[src/rtl/ysyx_23060240_mem_arbiter_if.sv]
`default_nettype none
//------------------------------------------------------------------------------
// Module   : ysyx_23060240_mem_arbiter_if
// Brief    : Request/response bus used by IFU, LSU and the data-memory port.
//            master = the side issuing requests, slave = the side serving them.
// Revision : 1.0  initial release
//------------------------------------------------------------------------------
interface ysyx_23060240_mem_arbiter_if #(
   parameter int ADDR_W = 32,
   parameter int DATA_W = 32
);
   logic                  req_valid;
   logic                  req_ready;
   logic [ADDR_W-1:0]     req_addr;
   logic                  req_wen;
   logic [DATA_W-1:0]     req_wdata;
   logic [DATA_W/8-1:0]   req_wmask;
   logic                  resp_valid;
   logic [DATA_W-1:0]     resp_data;
   logic                  resp_err;

   modport master (
      output req_valid, req_addr, req_wen, req_wdata, req_wmask,
      input  req_ready, resp_valid, resp_data, resp_err
   );

   modport slave (
      input  req_valid, req_addr, req_wen, req_wdata, req_wmask,
      output req_ready, resp_valid, resp_data, resp_err
   );
endinterface
`default_nettype wire

[src/rtl/ysyx_23060240_mem_arbiter.sv]
`default_nettype none
//------------------------------------------------------------------------------
// Module   : ysyx_23060240_mem_arbiter
// Brief    : 2:1 round-robin arbiter sharing the data-memory port between IFU
//            and LSU. One outstanding transaction; request is latched, issued,
//            and the response routed back to its owner.
//            Optional macro MEM_ARB_TIMEOUT_EN adds a response watchdog.
// Revision : 1.0  initial release
//------------------------------------------------------------------------------
module ysyx_23060240_mem_arbiter #(
   parameter int ADDR_W      = 32,
   parameter int DATA_W      = 32,
   parameter int TIMEOUT_CYC = 255
) (
   input  logic clk,
   input  logic rst,
   ysyx_23060240_mem_arbiter_if.slave  ifu,
   ysyx_23060240_mem_arbiter_if.slave  lsu,
   ysyx_23060240_mem_arbiter_if.master mem
);

   localparam int         c_MASK_W  = DATA_W / 8;
   localparam logic [1:0] c_IDLE    = 2'd0;
   localparam logic [1:0] c_SEND    = 2'd1;
   localparam logic [1:0] c_WAIT    = 2'd2;
   localparam logic       c_OWN_IFU = 1'b0;
   localparam logic       c_OWN_LSU = 1'b1;

   logic [1:0]          r_state;
   logic                r_owner;
   logic                r_last_grant;
   logic [ADDR_W-1:0]   r_addr;
   logic                r_wen;
   logic [DATA_W-1:0]   r_wdata;
   logic [c_MASK_W-1:0] r_wmask;

   logic                w_grant_lsu;
   logic                w_grant_ifu;
   logic                w_idle;
   logic                w_accept;
   logic                w_send_done;
   logic                w_resp_fire;
   logic                w_timeout;
   logic                w_done;
   logic [DATA_W-1:0]   w_resp_data;
   logic                w_resp_err;
   logic                w_unused_ok;

   // IFU requests never carry write data; fold those bits away explicitly.
   assign w_unused_ok = ^{ifu.req_wen, ifu.req_wdata, ifu.req_wmask};

   // Winner selection: a lone requester wins; on a tie the one not served last wins.
   always_comb begin
      w_grant_lsu = lsu.req_valid & (~ifu.req_valid | (r_last_grant == c_OWN_IFU));
      w_grant_ifu = ifu.req_valid & ~w_grant_lsu;
   end

   // Handshake qualifiers; rst masks everything so no ready/valid leaks while resetting.
   always_comb begin
      w_idle      = (r_state == c_IDLE) & ~rst;
      w_accept    = w_idle & (ifu.req_valid | lsu.req_valid);
      w_send_done = (r_state == c_SEND) & ~rst & mem.req_ready;
      w_resp_fire = (r_state == c_WAIT) & ~rst & mem.resp_valid;
      w_done      = w_resp_fire | w_timeout;
      w_resp_data = w_resp_fire ? mem.resp_data : '0;
      w_resp_err  = w_resp_fire ? mem.resp_err  : w_timeout;
   end

`ifdef MEM_ARB_TIMEOUT_EN
   localparam int c_CNT_W = $clog2(TIMEOUT_CYC + 1);
   logic [c_CNT_W-1:0] r_wait_cnt;

   assign w_timeout = (r_state == c_WAIT) & ~rst & ~mem.resp_valid
                      & (r_wait_cnt == c_CNT_W'(TIMEOUT_CYC));

   // Watchdog: counts WAIT cycles without a response, restarted on each issue.
   always_ff @(posedge clk) begin
      if (rst) begin
         r_wait_cnt <= '0;
      end else if (w_send_done) begin
         r_wait_cnt <= '0;
      end else if ((r_state == c_WAIT) && !mem.resp_valid && !w_timeout) begin
         r_wait_cnt <= r_wait_cnt + 1'b1;
      end
   end
`else
   localparam int c_unused_timeout = TIMEOUT_CYC;
   assign w_timeout = 1'b0;
`endif

   // Requester handshakes and owner-steered responses (data/err zero when not valid).
   assign ifu.req_ready  = w_idle & w_grant_ifu;
   assign lsu.req_ready  = w_idle & w_grant_lsu;
   assign ifu.resp_valid = w_done & (r_owner == c_OWN_IFU);
   assign lsu.resp_valid = w_done & (r_owner == c_OWN_LSU);
   assign ifu.resp_data  = (w_done && r_owner == c_OWN_IFU) ? w_resp_data : '0;
   assign ifu.resp_err   = w_done & (r_owner == c_OWN_IFU) & w_resp_err;
   assign lsu.resp_data  = (w_done && r_owner == c_OWN_LSU) ? w_resp_data : '0;
   assign lsu.resp_err   = w_done & (r_owner == c_OWN_LSU) & w_resp_err;

   // Memory side is driven purely from the latched copy so it stays stable under backpressure.
   assign mem.req_valid = (r_state == c_SEND) & ~rst;
   assign mem.req_addr  = r_addr;
   assign mem.req_wen   = r_wen;
   assign mem.req_wdata = r_wdata;
   assign mem.req_wmask = r_wmask;

   // Transaction sequencing: IDLE -> SEND -> WAIT -> IDLE; stray responses outside WAIT are ignored.
   always_ff @(posedge clk) begin
      if (rst) begin
         r_state <= c_IDLE;
      end else begin
         case (r_state)
            c_IDLE:  if (w_accept)    r_state <= c_SEND;
            c_SEND:  if (w_send_done) r_state <= c_WAIT;
            c_WAIT:  if (w_done)      r_state <= c_IDLE;
            default: r_state <= c_IDLE;
         endcase
      end
   end

   // Latch the winning request; an instruction fetch is a full-word read.
   always_ff @(posedge clk) begin
      if (rst) begin
         r_owner      <= c_OWN_IFU;
         r_last_grant <= c_OWN_IFU;
         r_addr       <= '0;
         r_wen        <= 1'b0;
         r_wdata      <= '0;
         r_wmask      <= '0;
      end else if (w_accept) begin
         if (w_grant_lsu) begin
            r_owner      <= c_OWN_LSU;
            r_last_grant <= c_OWN_LSU;
            r_addr       <= lsu.req_addr;
            r_wen        <= lsu.req_wen;
            r_wdata      <= lsu.req_wdata;
            r_wmask      <= lsu.req_wmask;
         end else begin
            r_owner      <= c_OWN_IFU;
            r_last_grant <= c_OWN_IFU;
            r_addr       <= ifu.req_addr;
            r_wen        <= 1'b0;
            r_wdata      <= '0;
            r_wmask      <= '1;
         end
      end
   end

endmodule
`default_nettype wire

[src/flat_wrapper.sv]
// flat-port wrapper written by rule: the top's interface ports become plain ports
module ysyx_23060240_mem_arbiter_flat 
#(
   parameter int ADDR_W      = 32,
   parameter int DATA_W      = 32,
   parameter int TIMEOUT_CYC = 255
)
  (clk, rst, ifu_req_valid, ifu_req_addr, ifu_req_wen, ifu_req_wdata, ifu_req_wmask, ifu_req_ready, ifu_resp_valid, ifu_resp_data, ifu_resp_err, lsu_req_valid, lsu_req_addr, lsu_req_wen, lsu_req_wdata, lsu_req_wmask, lsu_req_ready, lsu_resp_valid, lsu_resp_data, lsu_resp_err, mem_req_valid, mem_req_addr, mem_req_wen, mem_req_wdata, mem_req_wmask, mem_req_ready, mem_resp_valid, mem_resp_data, mem_resp_err);
  ysyx_23060240_mem_arbiter_if #(.ADDR_W(ADDR_W), .DATA_W(DATA_W)) ifu_i ();
  ysyx_23060240_mem_arbiter_if #(.ADDR_W(ADDR_W), .DATA_W(DATA_W)) lsu_i ();
  ysyx_23060240_mem_arbiter_if #(.ADDR_W(ADDR_W), .DATA_W(DATA_W)) mem_i ();
  input  logic clk;
  input  logic rst;
  input wire logic [$bits(ifu_i.req_valid)-1:0] ifu_req_valid;
  input wire logic [$bits(ifu_i.req_addr)-1:0] ifu_req_addr;
  input wire logic [$bits(ifu_i.req_wen)-1:0] ifu_req_wen;
  input wire logic [$bits(ifu_i.req_wdata)-1:0] ifu_req_wdata;
  input wire logic [$bits(ifu_i.req_wmask)-1:0] ifu_req_wmask;
  output wire logic [$bits(ifu_i.req_ready)-1:0] ifu_req_ready;
  output wire logic [$bits(ifu_i.resp_valid)-1:0] ifu_resp_valid;
  output wire logic [$bits(ifu_i.resp_data)-1:0] ifu_resp_data;
  output wire logic [$bits(ifu_i.resp_err)-1:0] ifu_resp_err;
  input wire logic [$bits(lsu_i.req_valid)-1:0] lsu_req_valid;
  input wire logic [$bits(lsu_i.req_addr)-1:0] lsu_req_addr;
  input wire logic [$bits(lsu_i.req_wen)-1:0] lsu_req_wen;
  input wire logic [$bits(lsu_i.req_wdata)-1:0] lsu_req_wdata;
  input wire logic [$bits(lsu_i.req_wmask)-1:0] lsu_req_wmask;
  output wire logic [$bits(lsu_i.req_ready)-1:0] lsu_req_ready;
  output wire logic [$bits(lsu_i.resp_valid)-1:0] lsu_resp_valid;
  output wire logic [$bits(lsu_i.resp_data)-1:0] lsu_resp_data;
  output wire logic [$bits(lsu_i.resp_err)-1:0] lsu_resp_err;
  output wire logic [$bits(mem_i.req_valid)-1:0] mem_req_valid;
  output wire logic [$bits(mem_i.req_addr)-1:0] mem_req_addr;
  output wire logic [$bits(mem_i.req_wen)-1:0] mem_req_wen;
  output wire logic [$bits(mem_i.req_wdata)-1:0] mem_req_wdata;
  output wire logic [$bits(mem_i.req_wmask)-1:0] mem_req_wmask;
  input wire logic [$bits(mem_i.req_ready)-1:0] mem_req_ready;
  input wire logic [$bits(mem_i.resp_valid)-1:0] mem_resp_valid;
  input wire logic [$bits(mem_i.resp_data)-1:0] mem_resp_data;
  input wire logic [$bits(mem_i.resp_err)-1:0] mem_resp_err;
  assign ifu_i.req_valid = ifu_req_valid;
  assign ifu_i.req_addr = ifu_req_addr;
  assign ifu_i.req_wen = ifu_req_wen;
  assign ifu_i.req_wdata = ifu_req_wdata;
  assign ifu_i.req_wmask = ifu_req_wmask;
  assign ifu_req_ready = ifu_i.req_ready;
  assign ifu_resp_valid = ifu_i.resp_valid;
  assign ifu_resp_data = ifu_i.resp_data;
  assign ifu_resp_err = ifu_i.resp_err;
  assign lsu_i.req_valid = lsu_req_valid;
  assign lsu_i.req_addr = lsu_req_addr;
  assign lsu_i.req_wen = lsu_req_wen;
  assign lsu_i.req_wdata = lsu_req_wdata;
  assign lsu_i.req_wmask = lsu_req_wmask;
  assign lsu_req_ready = lsu_i.req_ready;
  assign lsu_resp_valid = lsu_i.resp_valid;
  assign lsu_resp_data = lsu_i.resp_data;
  assign lsu_resp_err = lsu_i.resp_err;
  assign mem_req_valid = mem_i.req_valid;
  assign mem_req_addr = mem_i.req_addr;
  assign mem_req_wen = mem_i.req_wen;
  assign mem_req_wdata = mem_i.req_wdata;
  assign mem_req_wmask = mem_i.req_wmask;
  assign mem_i.req_ready = mem_req_ready;
  assign mem_i.resp_valid = mem_resp_valid;
  assign mem_i.resp_data = mem_resp_data;
  assign mem_i.resp_err = mem_resp_err;
  ysyx_23060240_mem_arbiter #(.ADDR_W(ADDR_W), .DATA_W(DATA_W), .TIMEOUT_CYC(TIMEOUT_CYC)) u_core (.clk(clk), .rst(rst), .ifu(ifu_i), .lsu(lsu_i), .mem(mem_i));
endmodule
[config.mk]
export PLATFORM = ihp-sg13g2
export DESIGN_NAME = ysyx_23060240_mem_arbiter_flat
export DESIGN_NICKNAME = d
export VERILOG_FILES = /design/src/rtl/ysyx_23060240_mem_arbiter_if.sv /design/src/rtl/ysyx_23060240_mem_arbiter.sv /design/src/flat_wrapper.sv
export SDC_FILE = /design/constraint.sdc
export NUM_CORES = 1
export LEC_CHECK = 0
export ABC_AREA = 0
export BUFFER_PORTS_ARGS = -buffer_cell sg13g2_buf_1
export CAP_MARGIN = 20
export CORE_MARGIN = 24
export CORE_UTILIZATION = 46
export DETAILED_ROUTE_END_ITERATION = 16
export PLACE_DENSITY = 0.85
export SYNTH_ARGS = -nofsm -noshare
export SYNTH_HDL_FRONTEND = slang
export SYNTH_SLANG_ARGS = --single-unit
[constraint.sdc]
create_clock -name clk -period 1.91 [get_ports clk]
set_clock_uncertainty 0.1 [all_clocks]
set_input_delay 0.191 -clock clk [delete_from_list [all_inputs] [get_ports clk]]
set_output_delay 0.191 -clock clk [all_outputs]
set_load 0.01 [all_outputs]
==> metrics.txt <==
antenna-violating nets left 0; post-layout minimum cycle time 1.766 ns; max-fanout violation count 1; num rows 31; Final period util 92.48%; CTS resizes 0; DRT Pass-1 Iters 4; Worst setup SP type input port; detailed-route DRC error count 0; tap cells 0; grt ovf 0; initial antenna violation count 0; post-synth top area share 51.09%; Peak VDD IR 0.008785 V; setup TNS 0 ns; RSZ-0062 raised after global routing false; via count 4639; CP endpoint kind primary output; TritonCTS buffer count 17; top post-synthesis cells by area dfrbpq_1 (51%), and2_1 (8.9%), o21ai_1 (8.8%); Post-synth top cells dfrbpq_1 (72), and2_1 (68), o21ai_1 (67); Ant. Diodes 0; Synth Cell Area 6906 µm²; Die ar. 29080 µm²; first-pass GRT wire length 34.51 mm; Die Y 170.5 µm; vias in the first global route 4514; count of cell types in the netlist 24; worst hold path class input port to register; Clock Pin Slew Worst Setup and Hold Paths 0.03 ns; GRT Util Overall 10.87%; synthesized area per cell 16.93 µm²; worst slack, placed 0.3879 ns; # IOs 317; Die W 170.5 µm; final net count 1028; H-tree lvl count 4; Initial Util 48.15%; status finished with violations; Seq cells post-synth 72; crit path kind input port to primary output; Post-DP HPWL 19.14 mm; power density cells 350.8 nW/µm²; latest clock arrival within the worst-skew pair 0.33 ns; final wirelength 24.11 mm; cells after synthesis 408; gpl congestion 0.6579; Max Cap Viol 0; failing checks max-fanout violations; # port buffers 279; pin count of the biggest net entering global routing 17; Max clock buf depth 2; CTS tree built; P_leak 0.3008 µW; register area share after synthesis 51.09%; FMAX 566.1 MHz; area leader, netlist dfrbpq_1; CP max FO 8; crit path DAT 1.48 ns; Starting DRT DRC Count 355; max-slew violations 0; Max-slew headroom 90.76%; share of post-route cells with drive strength above 1 4.201%; YS warnings 1; Final Hold Fails 0; Main synth FF type dfrbpq_1; worst hold slack 0.01078 ns; CP required 1.62 ns; per-cell routed wire length 28.13 µm; # setup viols final 0; CTS Sinks 72; post-route worst setup slack 0.1436 ns; Root Driver buf_4; Slew @ Worst Pin 0.2317 ns; Layout area overhead 54.81%; most common cell in the netlist dfrbpq_1; vias per cell 5.413; core area 14340 µm²
## kinds of logic (layout without fill, tap and decap cells)
| group | after synthesis | in the layout | synth area share (%) |
|---|---|---|---|
| compound gates | 168 | 168 | 24.66 |
| simple gates | 121 | 121 | 15.56 |
| flops | 72 | 72 | 51.09 |
| buf+inv | 46 | 424 | 8.593 |
| other cells | 1 | 72 | 0.1051 |
## critical path, stage by stage
cell	delay [ns]
dlygate4sd3_1	0.37
buf_1	0.13
inv_4	0.04
nand2_2	0.06
nor4_2	0.18
buf_2	0.13
buf_1	0.15
and2_1	0.12
buf_1	0.11
## cell usage in the layout (no fill, tap or decap), types with 5 or more instances in the layout
cell           instances
nor2_1                35
buf_4                  5
buf_1                329
o21ai_1               67
buf_8                 18
a21o_1                33
inv_1                 13
and2_1                68
a21oi_1               35
buf_2                  7
tiehi                 72
dfrbpq_1              72
dlygate4sd3_1         51
nor3_1                 6
a22oi_1               33
## cell type report
type / instances / area (µm²)
fillers: 651 / 3652
flip-flops and latches: 72 / 3527
repair buffers: 393 / 3389
multi-input cells: 289 / 2778
tie cells: 72 / 522.5
clock buffers: 17 / 391.9
clock inverters: 8 / 43.55
inverters: 6 / 38.10
## state kept, by name (all words and copies together) (netlist names)
signal	cells
u_core.mem.req_wen	1
u_core.mem.req_wmask	4
u_core.r_owner	1
u_core.mem.req_addr	32
u_core.r_state	2
u_core.mem.req_wdata	32
## what timing repair did
action                                  in CTS  in global routing
hold buffers                                50                  1
setup buffers                                0                  4
endpoints found under the setup margin       0                  3
hold endpoints to repair                    49                  1
## final timing paths
kind	start	to	slack (ns)	cells after the start
max	rst	ifu_resp_data[10]	0.14	9
min	lsu_req_addr[18]	u_core.mem.req_addr[18]	0.01	3
max reg2reg	u_core.r_state[0]	u_core.mem.req_wdata[29]	0.42	6
min reg2reg	u_core.mem.req_wdata[13]	u_core.mem.req_wdata[13]	0.21	2
## through the flow
| stage | cells | cell area, µm² | util, % | total power (µW) |
|---|---|---|---|---|
| 3_5_place_dp | 777 | 9375 | 65.36 | 2638 |
| 6_report | 857 | 10690 | 74.54 | 3750 |
| 2_1_floorplan | 479 | 7421 | - | 2455 |
| 4_1_cts | 852 | 10630 | 74.09 | 3761 |
| 3_3_place_gp | 777 | 9375 | 65.36 | 2618 |
| 5_1_grt | 857 | 10690 | 74.54 | 3889 |
## metal layers
metal | vias up | routed length [µm] | GRT usage [%]
Metal1 | 2295 | - | -
Metal2 | 2107 | 13340 | 30.59
Metal3 | 234 | 9146 | 14.58
Metal4 | 3 | 1614 | 0.1243
Metal5 | - | 6 | 0
## power breakdown
part	internal [µW]	switching, µW	total (µW)
Sequential	2170	36.3	2200
Combinational	225	264	490
Clock	642	414	1060
Total	3040	715	3750
No activity file was read; power rests on OpenSTA's default activity.
